[config.mk]
export PLATFORM = ihp-sg13g2
export DESIGN_NAME = control_fsm
export DESIGN_NICKNAME = d
export VERILOG_FILES = /design/src/rtl/control_pkg.sv /design/src/rtl/umbral_regs.sv /design/src/rtl/control_fsm.sv
export SDC_FILE = /design/constraint.sdc
export NUM_CORES = 1
export LEC_CHECK = 0
export ABC_AREA = 1
export BUFFER_PORTS_ARGS = -buffer_cell sg13g2_buf_2
export CORE_ASPECT_RATIO = 0.9
export CORE_UTILIZATION = 32
export CTS_CLUSTER_DIAMETER = 50
export DETAILED_ROUTE_END_ITERATION = 10
export MAX_ROUTING_LAYER = Metal4
export PLACE_DENSITY_LB_ADDON = 0.08
export SYNTH_ARGS = -nofsm -noshare
export SYNTH_HDL_FRONTEND = slang
export SYNTH_SLANG_ARGS = --single-unit
[constraint.sdc]
create_clock -name clk -period 0.9 [get_ports clk]
set_clock_uncertainty 0.05 [all_clocks]
set_input_delay 0.135 -clock clk [delete_from_list [all_inputs] [get_ports clk]]
set_output_delay 0.135 -clock clk [all_outputs]
set_load 0.01 [all_outputs]
[src/rtl/control_pkg.sv]
// Shared encodings for the five-FIFO control path: one-hot states, FIFO count and threshold defaults.
// Pure declarations; no latency or backpressure of its own.
package control_pkg;

  localparam int N_FIFOS         = 5;
  localparam int UMBRAL_W        = 3;
  localparam int UMBRAL_ALTO_RST = 6;
  localparam int UMBRAL_BAJO_RST = 1;

  localparam logic [4:0] S_RESET  = 5'b00001;
  localparam logic [4:0] S_INIT   = 5'b00010;
  localparam logic [4:0] S_IDLE   = 5'b00100;
  localparam logic [4:0] S_ACTIVE = 5'b01000;
  localparam logic [4:0] S_ERROR  = 5'b10000;

  typedef enum logic [4:0] {
    ST_RESET  = S_RESET,
    ST_INIT   = S_INIT,
    ST_IDLE   = S_IDLE,
    ST_ACTIVE = S_ACTIVE,
    ST_ERROR  = S_ERROR
  } state_t;

endpackage

[src/rtl/umbral_regs.sv]
// Almost-full/almost-empty threshold registers with reset defaults and a bajo<alto validity flag.
// Loads one cycle after load_en is sampled; no backpressure, umbral_ok is combinational on the registers.
module umbral_regs #(
  parameter int UMBRAL_W        = 3,
  parameter int UMBRAL_ALTO_RST = 6,
  parameter int UMBRAL_BAJO_RST = 1
) (
  input  logic                clk,
  input  logic                reset_L,
  input  logic                load_en,
  input  logic [UMBRAL_W-1:0] umbral_alto_in,
  input  logic [UMBRAL_W-1:0] umbral_bajo_in,
  output logic [UMBRAL_W-1:0] umbral_alto,
  output logic [UMBRAL_W-1:0] umbral_bajo,
  output logic                umbral_ok
);

  logic [UMBRAL_W-1:0] alto_q;
  logic [UMBRAL_W-1:0] bajo_q;

  always_ff @(posedge clk) begin
    if (!reset_L) begin
      alto_q <= UMBRAL_W'(UMBRAL_ALTO_RST);
      bajo_q <= UMBRAL_W'(UMBRAL_BAJO_RST);
    end else if (load_en) begin
      alto_q <= umbral_alto_in;
      bajo_q <= umbral_bajo_in;
    end
  end

  assign umbral_alto = alto_q;
  assign umbral_bajo = bajo_q;
  assign umbral_ok   = (bajo_q < alto_q);

endmodule

[src/rtl/control_fsm.sv]
// Main control FSM for the five-FIFO datapath: reset/init/idle/active sequencing and sticky error capture.
// Moore outputs, one cycle after inputs are sampled; no backpressure, inputs are qualifiers only.
module control_fsm #(
  parameter int N_FIFOS         = control_pkg::N_FIFOS,
  parameter int UMBRAL_W        = control_pkg::UMBRAL_W,
  parameter int UMBRAL_ALTO_RST = control_pkg::UMBRAL_ALTO_RST,
  parameter int UMBRAL_BAJO_RST = control_pkg::UMBRAL_BAJO_RST
) (
  input  logic                clk,
  input  logic                reset_L,
  input  logic                init,
  input  logic [UMBRAL_W-1:0] umbral_alto_in,
  input  logic [UMBRAL_W-1:0] umbral_bajo_in,
  input  logic [N_FIFOS-1:0]  fifo_empty,
  input  logic [N_FIFOS-1:0]  fifo_error,
  output logic [4:0]          state,
  output logic                idle,
  output logic                active,
  output logic                error_out,
  output logic [N_FIFOS-1:0]  error_id,
  output logic [UMBRAL_W-1:0] umbral_alto,
  output logic [UMBRAL_W-1:0] umbral_bajo
);

  import control_pkg::*;

  state_t             state_q;
  state_t             state_d;
  logic [N_FIFOS-1:0] error_id_q;
  logic               umbral_ok;
  logic               load_en;
  logic               all_empty;
  logic               any_error;

  assign all_empty = &fifo_empty;
  assign any_error = |fifo_error;
  assign load_en   = (state_q == ST_INIT) && init;

  umbral_regs #(
    .UMBRAL_W        (UMBRAL_W),
    .UMBRAL_ALTO_RST (UMBRAL_ALTO_RST),
    .UMBRAL_BAJO_RST (UMBRAL_BAJO_RST)
  ) u_umbral_regs (
    .clk            (clk),
    .reset_L        (reset_L),
    .load_en        (load_en),
    .umbral_alto_in (umbral_alto_in),
    .umbral_bajo_in (umbral_bajo_in),
    .umbral_alto    (umbral_alto),
    .umbral_bajo    (umbral_bajo),
    .umbral_ok      (umbral_ok)
  );

  always_ff @(posedge clk) begin
    if (!reset_L) begin
      state_q    <= ST_RESET;
      error_id_q <= '0;
    end else begin
      state_q <= state_d;
      // Snapshot only on entry; bad thresholds out of INIT record no FIFO.
      if (state_q != ST_ERROR && state_d == ST_ERROR)
        error_id_q <= (state_q == ST_INIT) ? '0 : fifo_error;
    end
  end

  always_comb begin
    state_d = state_q;
    case (state_q)
      ST_RESET:  state_d = ST_INIT;
      ST_INIT: begin
        if (!init)
          state_d = umbral_ok ? ST_IDLE : ST_ERROR;
      end
      ST_IDLE: begin
        if (any_error)       state_d = ST_ERROR;
        else if (init)       state_d = ST_INIT;
        else if (!all_empty) state_d = ST_ACTIVE;
      end
      ST_ACTIVE: begin
        if (any_error)       state_d = ST_ERROR;
        else if (init)       state_d = ST_INIT;
        else if (all_empty)  state_d = ST_IDLE;
      end
      ST_ERROR:  state_d = ST_ERROR;
      default:   state_d = ST_RESET;
    endcase
  end

  assign state     = state_q;
  assign idle      = (state_q == ST_IDLE);
  assign active    = (state_q == ST_ACTIVE);
  assign error_out = (state_q == ST_ERROR);
  assign error_id  = error_id_q;

endmodule

[ihp-sg13g2_excerpts/config.mk]
# From ihp-sg13g2/config.mk (excerpt)
# The design's config.mk overrides what is set with ?=.
export DONT_USE_CELLS += \
sg13g2_lgcp_1 \
sg13g2_sighold \
sg13g2_slgcp_1 \
sg13g2_dfrbp_2
export IO_PLACER_V ?= Metal2
export IO_PLACER_H ?= Metal3
export MIN_ROUTING_LAYER    ?= Metal2
export MAX_ROUTING_LAYER    ?= Metal5
[ihp-sg13g2_excerpts/tech.lef]
# From ihp-sg13g2/lef/sg13g2_tech.lef (excerpt)
LAYER Metal2
  TYPE ROUTING ;
  DIRECTION VERTICAL ;
  PITCH 0.48 ;
  WIDTH 0.20 ;
END Metal2
LAYER Metal3
  TYPE ROUTING ;
  DIRECTION HORIZONTAL ;
  PITCH 0.42 ;
  WIDTH 0.20 ;
END Metal3
LAYER Metal4
  TYPE ROUTING ;
  DIRECTION VERTICAL ;
  PITCH 0.48 ;
  WIDTH 0.20 ;
END Metal4
LAYER Metal5
  TYPE ROUTING ;
  DIRECTION HORIZONTAL ;
  PITCH 0.42 ;
  WIDTH 0.20 ;
END Metal5
# From ihp-sg13g2/lef/sg13g2_stdcell.lef (excerpt)
SITE CoreSite
  CLASS CORE ;
  SIZE 0.48 BY 3.78 ;
END CoreSite
[ihp-sg13g2_excerpts/setRC.tcl]
# From ihp-sg13g2/setRC.tcl (excerpt)
# kohm/um and pF/um, for estimates until the routed wires are extracted.
set_layer_rc -layer Metal2 -resistance 2.53519E-03 -capacitance 1.69121E-04
set_layer_rc -layer Metal3 -resistance 1.54329E-03 -capacitance 1.82832E-04
set_layer_rc -layer Metal4 -resistance 6.31424E-04 -capacitance 1.66454E-04
set_layer_rc -layer Metal5 -resistance 6.84051E-04 -capacitance 8.57431E-05
set_wire_rc -signal -resistance 2.07259E-03 -capacitance 1.73072E-04
set_wire_rc -clock -resistance 2.48603E-03 -capacitance 1.44812E-04
[ihp-sg13g2_excerpts/cells.lib]
/* Excerpt of the cell library that the flow read, with its values unchanged. It holds, for a
   selection of cell families, the type with the most total area after synthesis of run 1. It also
   covers part of the worst setup path after synthesis of run 1. Delay tables are given for some
   arcs of that path. Everything else is left out. */
/* ihp-sg13g2/lib/sg13g2_stdcell_typ_1p20V_25C.lib */
library (sg13g2_stdcell_typ_1p20V_25C) {
  delay_model : table_lookup;
  capacitive_load_unit (1,pf);
  leakage_power_unit : "1pW";
  time_unit : "1ns";
  voltage_unit : "1V";
  nom_temperature : 25;
  nom_voltage : 1.2;
  operating_conditions (sg13g2_stdcell_typ_1p20V_25C) {
    process : 1;
    temperature : 25;
    voltage : 1.2;
  }
  lu_table_template (TIMING_DELAY_7x7ds1) {
    variable_1 : input_net_transition;
    variable_2 : total_output_net_capacitance;
  }
  cell (sg13g2_a21oi_1) {
    area : 9.072;
    cell_leakage_power : 114.477;
    pin (Y) {
      direction : "output";
      function : "!((A1*A2)+B1)";
    }
    pin (A1) {
      direction : "input";
      capacitance : 0.00301392;
    }
    pin (A2) {
      direction : "input";
      capacitance : 0.00304949;
    }
    pin (B1) {
      direction : "input";
      capacitance : 0.00287829;
    }
  }
  cell (sg13g2_a21oi_2) {
    area : 14.5152;
    pin (Y) {
      direction : "output";
      function : "!((A1*A2)+B1)";
      timing () {
        related_pin : "A2";
        timing_sense : negative_unate;
        timing_type : combinational;
        cell_rise (TIMING_DELAY_7x7ds1) {
          index_1 ("0.0186, 0.0966, 0.174, 0.3294, 0.6408, 1.263, 2.5074");
          index_2 ("0.001, 0.0468, 0.078, 0.1296, 0.216, 0.36, 0.6");
          values ( \
            "0.0509954, 0.185723, 0.276053, 0.425305, 0.674506, 1.09062, 1.78287", \
            "0.0785486, 0.218856, 0.309313, 0.458601, 0.708429, 1.12431, 1.81796", \
            "0.0945351, 0.246691, 0.338073, 0.487466, 0.737381, 1.15398, 1.84574", \
            "0.115043, 0.29586, 0.39299, 0.545452, 0.796008, 1.21197, 1.90491", \
            "0.139365, 0.374467, 0.487033, 0.653668, 0.913164, 1.33236, 2.02566", \
            "0.166534, 0.485578, 0.62723, 0.82579, 1.11708, 1.55978, 2.26214", \
            "0.203125, 0.633946, 0.824522, 1.08217, 1.43557, 1.9471, 2.70491" \
          );
        }
      }
    }
    pin (A1) {
      direction : "input";
      capacitance : 0.00581304;
    }
    pin (A2) {
      direction : "input";
      capacitance : 0.00608028;
    }
    pin (B1) {
      direction : "input";
      capacitance : 0.00564011;
    }
  }
  cell (sg13g2_dfrbpq_1) {
    area : 48.9888;
    cell_leakage_power : 510.516;
    pin (Q) {
      direction : "output";
      function : "IQ";
      timing () {
        related_pin : "CLK";
        timing_sense : non_unate;
        timing_type : rising_edge;
        cell_rise (TIMING_DELAY_7x7ds1) {
          index_1 ("0.0186, 0.0966, 0.174, 0.3294, 0.6408, 1.263, 2.5074");
          index_2 ("0.001, 0.0234, 0.039, 0.0648, 0.108, 0.18, 0.3");
          values ( \
            "0.156312, 0.221556, 0.264872, 0.336742, 0.456284, 0.655461, 0.98727", \
            "0.193883, 0.259702, 0.303134, 0.374646, 0.494267, 0.693571, 1.02603", \
            "0.219552, 0.28525, 0.328671, 0.400172, 0.519756, 0.718981, 1.05283", \
            "0.258003, 0.323679, 0.367198, 0.438686, 0.558207, 0.75734, 1.0894", \
            "0.313349, 0.378983, 0.422406, 0.494019, 0.613563, 0.812697, 1.14462", \
            "0.389671, 0.455303, 0.498808, 0.570266, 0.689911, 0.889149, 1.22102", \
            "0.492522, 0.55849, 0.601935, 0.673454, 0.793027, 0.992345, 1.32417" \
          );
        }
      }
    }
    pin (CLK) {
      direction : "input";
      capacitance : 0.00276968;
    }
    pin (D) {
      direction : "input";
      capacitance : 0.00141962;
    }
    pin (RESET_B) {
      direction : "input";
      capacitance : 0.00508666;
    }
    ff (IQ,IQN) {
      clear : "RESET_B'";
      clocked_on : "CLK";
      next_state : "D";
    }
  }
  cell (sg13g2_nand3_1) {
    area : 9.072;
    pin (Y) {
      direction : "output";
      function : "!(A*B*C)";
      timing () {
        related_pin : "A";
        timing_sense : negative_unate;
        timing_type : combinational;
        cell_fall (TIMING_DELAY_7x7ds1) {
          index_1 ("0.0186, 0.0966, 0.174, 0.3294, 0.6408, 1.263, 2.5074");
          index_2 ("0.001, 0.0234, 0.039, 0.0648, 0.108, 0.18, 0.3");
          values ( \
            "0.0439296, 0.180243, 0.273306, 0.426913, 0.684112, 1.11264, 1.82685", \
            "0.0694206, 0.217081, 0.310674, 0.464647, 0.722055, 1.15111, 1.86538", \
            "0.0856332, 0.252329, 0.347774, 0.502035, 0.759518, 1.18809, 1.90242", \
            "0.108146, 0.311207, 0.416124, 0.575859, 0.834069, 1.2623, 1.97746", \
            "0.140848, 0.401689, 0.527262, 0.708536, 0.98259, 1.41476, 2.12781", \
            "0.187646, 0.531913, 0.692326, 0.915855, 1.23504, 1.70455, 2.43509", \
            "0.254861, 0.712685, 0.926169, 1.21319, 1.61689, 2.17871, 2.99382" \
          );
        }
      }
    }
    pin (A) {
      direction : "input";
      capacitance : 0.00287977;
    }
    pin (B) {
      direction : "input";
      capacitance : 0.00300949;
    }
    pin (C) {
      direction : "input";
      capacitance : 0.00297917;
    }
  }
  cell (sg13g2_nor2b_1) {
    area : 9.072;
    cell_leakage_power : 130.258;
    pin (Y) {
      direction : "output";
      function : "!(A+!B_N)";
    }
    pin (A) {
      direction : "input";
      capacitance : 0.00292348;
    }
    pin (B_N) {
      direction : "input";
      capacitance : 0.00226593;
    }
  }
}
# --- Cells and area after synthesis of run 1, for the excerpt's cell types ---
synth_cell_usage:
  columns: ["cell", "n", "area_um2"]
  rows:
  - ["dfrbpq_1", 16, 783.8]
  - ["nor2b_1", 16, 145.2]
  - ["a21oi_1", 12, 108.9]
  - ["nand3_1", 5, 45.4]
  - ["a21oi_2", 1, 14.5]
  - ["types not in the excerpt (17)", 66, 513.4]
  - ["total", 116, 1611.1]

# --- Cell delays on the worst setup path before layout of run 1 ---
# OpenSTA, ideal clock, no wires.
synth_path_start:
  path_type: "register -> register"
  launch_clk_at_ns: 0.0000
synth_arcs:
  columns: ["cell", "arc", "edge_in_out", "input_transition_ns", "fanout", "load_cap_pF", "cell_delay_ns", "t_out_ns"]
  rows:
  - ["dfrbpq_1", "CLK -> Q", "rise -> rise", 0.0000, 4, 0.0217, 0.2076, 0.2076]
  - ["inv_2", "A -> Y", "rise -> fall", 0.0967, 2, 0.0057, 0.0428, 0.2503]
  - ["nor2_1", "B -> Y", "fall -> rise", 0.0285, 2, 0.0059, 0.0677, 0.3180]
  - ["nand3_1", "A -> Y", "rise -> fall", 0.0736, 3, 0.0112, 0.1277, 0.4456]
  - ["nand2_2", "B -> Y", "fall -> rise", 0.1210, 2, 0.0088, 0.0684, 0.5140]
  - ["nand2_2", "A -> Y", "rise -> fall", 0.0499, 4, 0.0145, 0.0683, 0.5823]
  - ["a21oi_2", "A2 -> Y", "fall -> rise", 0.0594, 5, 0.0150, 0.1075, 0.6897]
  - ["nor2b_1", "A -> Y", "rise -> fall", 0.0932, 1, 0.0028, 0.0484, 0.7381]
  - ["nor2b_1", "A -> Y", "fall -> rise", 0.0311, 1, 0.0030, 0.0510, 0.7891]
  - ["nor2b_1", "A -> Y", "rise -> fall", 0.0462, 1, 0.0014, 0.0305, 0.8197]
synth_path_end:
  t_arrival_ns: 0.8197
  t_required_ns: 0.7319
  slack_ns: -0.0878

==> results of run 1 <==
metrics by stage:
step / hold WS [ns] / power [mW] / setup TNS (ns) / util [%]
5_1_grt: 0.0552 / 1.68 / -3.17 / 53.5
4_1_cts: 0.0633 / 1.61 / -1.82 / 52.4
6_report: 0.0676 / 1.61 / -1.62 / 53.5
3_5_place_dp: 0.259 / 1.19 / -1.44 / 48.5
2_1_floorplan: 0.146 / 1.09 / -0.506 / -
3_3_place_gp: 0.250 / 1.18 / -1.27 / 48.5
state kept, by name (all words and copies together), names as in the netlist:
name / cells
u_umbral_regs.umbral_bajo: 3
u_umbral_regs.umbral_alto: 3
error_id: 5
state: 5
critical path: cells and delay by family, from the launching register on:
kind / cells / cell delay [ns]
buffers and inverters: 2 / 0.12
and+or+nand+nor: 7 / 0.58
DFF: 1 / 0.19
area by class of cell:
type	instances	area (sq um)	area share (%)
sequential	16	793	31.0
multi-input combinational	76	735	28.7
timing repair buffer	83	689	27.0
inverter	22	131	5.11
tie	16	116	4.54
clock buffer	8	94.3	3.69
logic make-up (layout without fill, tap and decap cells):
| kind of cell | Yosys count | after routing | synth area share [%] |
|---|---|---|---|
| DFF | 16 | 16 | 48.6 |
| other | 1 | 16 | 0.450 |
| AOI/OAI and AO/OA | 22 | 22 | 13.1 |
| and+or+nand+nor | 54 | 54 | 29.6 |
| buffers and inverters | 23 | 113 | 8.22 |
cells in the mapped netlist:
master	count
sg13g2_inv_1	19
sg13g2_dfrbpq_1	16
sg13g2_nor2b_1	16
sg13g2_a21oi_1	12
sg13g2_nor2_1	11
sg13g2_nand2_1	10
sg13g2_o21ai_1	7
sg13g2_nand3_1	5
sg13g2_inv_2	3
sg13g2_nor2_2	3
sg13g2_nand2_2	2
sg13g2_nor4_1	2
sg13g2_a21o_1	1
sg13g2_a21oi_2	1
sg13g2_a22oi_1	1
sg13g2_buf_1	1
sg13g2_nand2b_1	1
sg13g2_nand3b_1	1
sg13g2_nand4_1	1
sg13g2_nor3_1	1
sg13g2_nor3_2	1
sg13g2_tiehi	1
routing by layer:
layer	share of wire, %	global-route usage [%]	vias to the layer above
Metal1	-	-	575
Metal3	42	7.69	6
Metal2	58	13.3	395
Metal5	0	-	-
Metal4	0.60	0	0
repair_timing:
item,in CTS,in global routing
hold buffers,0,0
resized for setup,9,7
endpoints found under the hold margin,0,0
setup buffers,8,4
pin swaps,15,9
setup endpoints to repair,19,19
power groups by stage:
stage / Clock (mW) / Sequential [mW] / Combinational, mW
6_report: 0.414 / 0.997 / 0.198
5_1_grt: 0.461 / 0.999 / 0.223
4_1_cts: 0.427 / 0.997 / 0.189
3_5_place_dp: 0 / 1.01 / 0.183
3_3_place_gp: 0 / 1.00 / 0.180
2_1_floorplan: 0 / 1.02 / 0.0735
worst paths after layout:
check | startpoint | endpoint | depth (start not counted)
worst min register to register | error_id[4]$_SDFFE_PN0P_ | error_id[4]$_SDFFE_PN0P_ | 3
worst max-delay path | state[4]$_SDFF_PN0_ | error_id[0]$_SDFFE_PN0P_ | 9
worst max register to register | state[4]$_SDFF_PN0_ | error_id[0]$_SDFFE_PN0P_ | 9
worst min-delay path | umbral_alto_in[0] | u_umbral_regs.umbral_alto[0]$_SDFFE_PN0P_ | 3
==> summary.md, run 1 <==
- **commonest cells after routing, fill and taps aside** 46 x sg13g2_buf_1, 39 x sg13g2_buf_2, 16 x sg13g2_inv_1, 16 x sg13g2_nor2b_1, 16 x sg13g2_tiehi
- **sinks on the clock net** 16
- **share of total power in the clock network** 25.7%
- **worst min-delay path class** input port to register
- **Int Power** 1.32 mW
- **sequence of cells on the critical path** nor2_2 > nand3_1 > nand2_2 > nand2_2 > buf_1 > nor2b_1 > inv_1 > nor2b_1 > nor2b_1
- **Most common cell on crit path** sg13g2_nor2b_1
- **Metal2 layer wirelength in the final routing** 2.23 mm
- **CP Class** register to register
- **H-tree lvl count** 2
- **per-cell routed wire length** 17.4 um
- **Die H** 102 um
- **Post-Syn Area** 1610 sq um
- **tightest slew margin relative to the limit** 92.7%
- **count of nets after finishing** 239
- **number of max-fanout violations in the final report** 0
- **number of different library cells in the post-synthesis netlist** 22
- **violated checks** setup timing
- **area delta synth->final** 58.8%
- **peak fanout along the critical path** 4
- **largest net degree at the start of global routing** 9
- **post-synthesis cell type with the largest combined area** sg13g2_dfrbpq_1
- **power share of the combinational group** 12.3%
- **Filler Cell Count** 312
- **buffer type at the clock tree root** sg13g2_buf_4
- **static leakage** 147 nW
- **overall via count from detail_route** 976
- **floorplan die area** 11,200 sq um
- **worst-case vdd ir drop** 3.20 mV
- **total routed wirelength** 3.86 mm
- **Longest Clk Path Bufs** 2
- **worst setup slack after placement** -0.150 ns
- **Std-Cell Rows** 17
- **CTS tree** done
- **number of routed nets with antenna violations** 0
- **placed wire-length estimate after detailed placement** 3.14 mm
- **Net Sw Power** 0.292 mW
- **GRT Overall Usage** 7.07%
- **Metal4 Wirelength** 23 um
- **initial antenna violation count** 0
- **status** finished with violations
- **# Taps** 0
- **category of the worst setup path launch point** register
- **sequential element share of the synthesized area** 48.6%
- **portion of synthesized cell area occupied by the leading cell type** 48.6%
- **Period Utilization, post-route** 115%
- **Post-route DRC** 0
- **number of global-route vias before repair** 1,048
- **synthesized area per cell** 13.9 sq um
- **register bit total from synthesis** 16
- **unrepaired setup endpoints after global routing** true
- **starting density of the core** 33.7%
- **count of input and output buffers** 37
- **total placed cells including tap cells** 202
- **first-pass detailed-route iteration total** 4
- **die width** 110 um
- **Num CTS Buffers** 5
- **weighted congestion reported at the end of routability-driven placement** 0.606
- **fraction of power spent switching nets** 18.1%
- **Synth warnings** 1
- **crit end category** register
- **Congestion Overflow GR** 0
- **global-route wire length before repair** 6.20 mm
- **area of all placed cells without fillers** 2560 sq um
- **maxcap violations** 0
- **Core ar.** 4780 sq um
- **Setup WS post-layout** -0.138 ns
- **minimum clock period** 1.04 ns
- **drt initial violations** 33
- **boundary pin count** 38
- **placement-stage cell area** 2320 sq um
- **Syn Inst Count** 116
- **latest clock arrival within the worst-skew pair** 0.19 ns
- **count of final max-slew check failures** 0
- **CP required** 0.92 ns
- **cells taking the most area after synthesis** sg13g2_dfrbpq_1 49%, sg13g2_nor2b_1 9.0%, sg13g2_a21oi_1 6.8%
- **Highest Clock Rate** 963 MHz
- **hold violation total from the final report** 0
- **sequential share of power** 62.0%
- **power density normalized to cell area** 629 nW/um^2
- **layout cell share with drive strength beyond 1** 33.0%
- **actual transition at the worst max-transition pin** 0.184 ns
- **biggest cell delay along the critical path** 0.19 ns
- **antenna diode count** 0
- **sum of Metal3 wire segment lengths after detailed routing** 1.61 mm
- **post-CTS clock slew at the launch and capture registers of the worst setup and hold paths** 0.04 ns
- **final standard cell count with taps included and fillers excluded** 221
- **cell with the biggest individual delay on the critical path** sg13g2_dfrbpq_2
- **number of setup violations in the final report** 17
- **most common cell after layout, fill and taps aside** sg13g2_buf_1
- **Worst Path Arrival** 1.06 ns
- **reg2reg setup slack** -0.14 ns
- **routed vias/inst** 4.42
No activity file was read; power rests on OpenSTA's default activity.
==> run 2: changes to the inputs <==
--- a/config.mk
+++ b/config.mk
@@ -6,13 +6,14 @@
 export NUM_CORES = 1
 export LEC_CHECK = 0
 export ABC_AREA = 1
-export BUFFER_PORTS_ARGS = -buffer_cell sg13g2_buf_2
-export CORE_ASPECT_RATIO = 0.9
-export CORE_UTILIZATION = 32
+export BUFFER_PORTS_ARGS = -buffer_cell sg13g2_buf_4
+export CORE_AREA = 18 18 81 84
 export CTS_CLUSTER_DIAMETER = 50
 export DETAILED_ROUTE_END_ITERATION = 10
+export DIE_AREA = 0 0 99 102
 export MAX_ROUTING_LAYER = Metal4
 export PLACE_DENSITY_LB_ADDON = 0.08
 export SYNTH_ARGS = -nofsm -noshare
 export SYNTH_HDL_FRONTEND = slang
 export SYNTH_SLANG_ARGS = --single-unit
+export TNS_END_PERCENT = 50
==> run 2 against run 1 <==
Effect of this change:
- the flow still finishes with violations (setup timing)
- clock-buffer cell count did not move
- critical endpoint is now error_id[2]$_SDFFE_PN0P_
- final area rose by 8.7%
- clock power fell by 23%
- cell count rose by 0.90%
- power fell by 4.4%
- sequential share of layout area fell by 2.4 points
- critical path type unchanged
- first-iteration DRC count rose by 67%
- critical path depth did not move
==> summary.md, run 2 (synthesized netlist as in run 1, its figures left out) <==
- **status** finished with violations
- **violated checks** setup timing
- **placed wire-length estimate after detailed placement** 3.20 mm
- **launching point of the worst reg2reg path** state[3]$_SDFF_PN0_
- **latest clock arrival within the worst-skew pair** 0.19 ns
- **biggest cell delay along the critical path** 0.22 ns
- **static leakage** 94.4 nW
- **post-CTS clock slew at the launch and capture registers of the worst setup and hold paths** 0.05 ns
- **Highest Clock Rate** 956 MHz
- **layout cell share with drive strength beyond 1** 34.1%
- **tightest slew margin relative to the limit** 94.1%
- **category of the worst setup path launch point** register
- **power density normalized to cell area** 553 nW/um^2
- **launching instance or port of the critical path** state[3]$_SDFF_PN0_
- **worst setup slack after placement** -0.114 ns
- **Num CTS Buffers** 5
- **GRT Overall Usage** 8.42%
- **first-pass detailed-route iteration total** 4
- **PnR Total Power** 1.54 mW
- **worst-case vdd ir drop** 4.34 mV
- **floorplan die area** 10,100 sq um
- **peak fanout along the critical path** 5
- **most common cell after layout, fill and taps aside** sg13g2_buf_1
- **Longest Clk Path Bufs** 2
- **power share of the combinational group** 14.8%
- **count of input and output buffers** 37
- **crit end category** register
- **maxcap violations** 0
- **global-route wire length before repair** 6.64 mm
- **# Taps** 0
- **CTS tree** done
- **initial antenna violation count** 0
- **count of final max-slew check failures** 0
- **area delta synth->final** 72.6%
- **Period Utilization, post-route** 116%
- **count of nets after finishing** 241
- **CP required** 0.93 ns
- **routed vias/inst** 4.58
- **drt initial violations** 55
- **placement-stage cell area** 2530 sq um
- **Congestion Overflow GR** 0
- **unrepaired setup endpoints after global routing** true
- **startpoint of the worst hold path** init
- **hold buffer count at CTS** 0
- **buffer type at the clock tree root** sg13g2_buf_2
- **number of setup violations in the final report** 20
- **final standard cell count with taps included and fillers excluded** 223
- **die width** 99 um
- **cell with the biggest individual delay on the critical path** sg13g2_dfrbpq_2
- **utilization of the core after routing** 69.4%
- **Most common cell on crit path** sg13g2_nor2b_1
- **Int Power** 1.25 mW
- **number of routed nets with antenna violations** 0
- **sequence of cells on the critical path** inv_4 > nor2_2 > nand3_1 > nand2_2 > nand2_2 > a21oi_2 > nor2b_1 > nor2b_1 > nor2b_1
- **Worst Path Arrival** 1.07 ns
- **Post-route DRC** 0
- **starting density of the core** 40.2%
- **minimum clock period** 1.05 ns
- **Net Sw Power** 0.288 mW
- **sinks on the clock net** 16
- **hold violation total from the final report** 0
- **CP Class** register to register
- **boundary pin count** 38
- **Hold Crit Depth** 2
- **per-cell routed wire length** 17.9 um
- **H-tree lvl count** 2
- **largest net degree at the start of global routing** 9
- **total placed cells including tap cells** 201
- **Std-Cell Rows** 17
- **fraction of power spent switching nets** 18.7%
- **weighted congestion reported at the end of routability-driven placement** 0.594
- **Core ar.** 4010 sq um
- **actual transition at the worst max-transition pin** 0.147 ns
- **share of total power in the clock network** 20.6%
- **Setup WS post-layout** -0.146 ns
- **area of all placed cells without fillers** 2780 sq um
- **antenna diode count** 0
- **number of max-fanout violations in the final report** 0
- **overall via count from detail_route** 1,021
- **worst min-delay path class** input port to register
- **total routed wirelength** 4.00 mm
- **Die H** 102 um
- **sequential share of power** 64.6%
- **commonest cells after routing, fill and taps aside** 45 x sg13g2_buf_1, 34 x sg13g2_buf_4, 16 x sg13g2_nor2b_1, 16 x sg13g2_tiehi, 15 x sg13g2_inv_1
- **number of cells traversed by the worst register-to-register path** 9
- **number of global-route vias before repair** 1,105
==> run 2: cell types whose count changed in the layout (fill, tap and decap cells not counted), sizes merged <==
cell,before,now
buf,91,93
==> run 2: what timing repair did <==
| item | CTS | global route |
|---|---|---|
| setup endpoints to repair | 19 | 19 |
| gates resized for setup | 8 | 13 |
| setup buffers | 6 | 8 |
| pin swaps | 7 | 5 |
==> run 2: cell type report <==
type                    instances  area [sq um]
clock buffers                   8          67.1
flip-flops and latches         16           795
repair buffers                 85           938
tie cells                      16           116
multi-input cells              76           726
fillers                       219          1230
inverters                      22           140
==> run 2: final timing paths <==
check | endpoint | slack, ns
max | error_id[2]$_SDFFE_PN0P_ | -0.15
min | state[3]$_SDFF_PN0_ | 0.04
max reg2reg | error_id[2]$_SDFFE_PN0P_ | -0.15
min reg2reg | error_id[0]$_SDFFE_PN0P_ | 0.33
==> run 2: power groups by stage <==
stage | sequential [mW] | clock [mW] | combinational (mW)
2_1_floorplan | 1.02 | 0 | 0.0736
3_3_place_gp | 1.00 | 0 | 0.209
3_5_place_dp | 1.01 | 0 | 0.215
4_1_cts | 0.990 | 0.326 | 0.220
5_1_grt | 0.992 | 0.369 | 0.254
6_report | 0.993 | 0.317 | 0.228
==> run 2: per-layer routing <==
metal   up-vias  GRT usage [%]  wire (um)
Metal2      424           17.0       2470
Metal4        0              0         98
Metal3       22           8.29       1430
Metal5        -              -          0
Metal1      575              -          -
==> run 2: critical path: cells and delay by family, from the launching register on <==
family                 cells  cell delay, ns
buffers and inverters      1            0.04
AO/OA/AOI/OAI              1            0.13
AND/OR/NAND/NOR            7            0.49
flip-flops                 1            0.22
==> run 2: stage by stage <==
stage | hold slack (ns) | TNS, ns
2_1_floorplan | 0.146 | -0.484
3_3_place_gp | 0.243 | -0.953
5_1_grt | 0.0181 | -3.63
3_5_place_dp | 0.241 | -1.08
4_1_cts | 0.0356 | -1.54
6_report | 0.0444 | -1.95
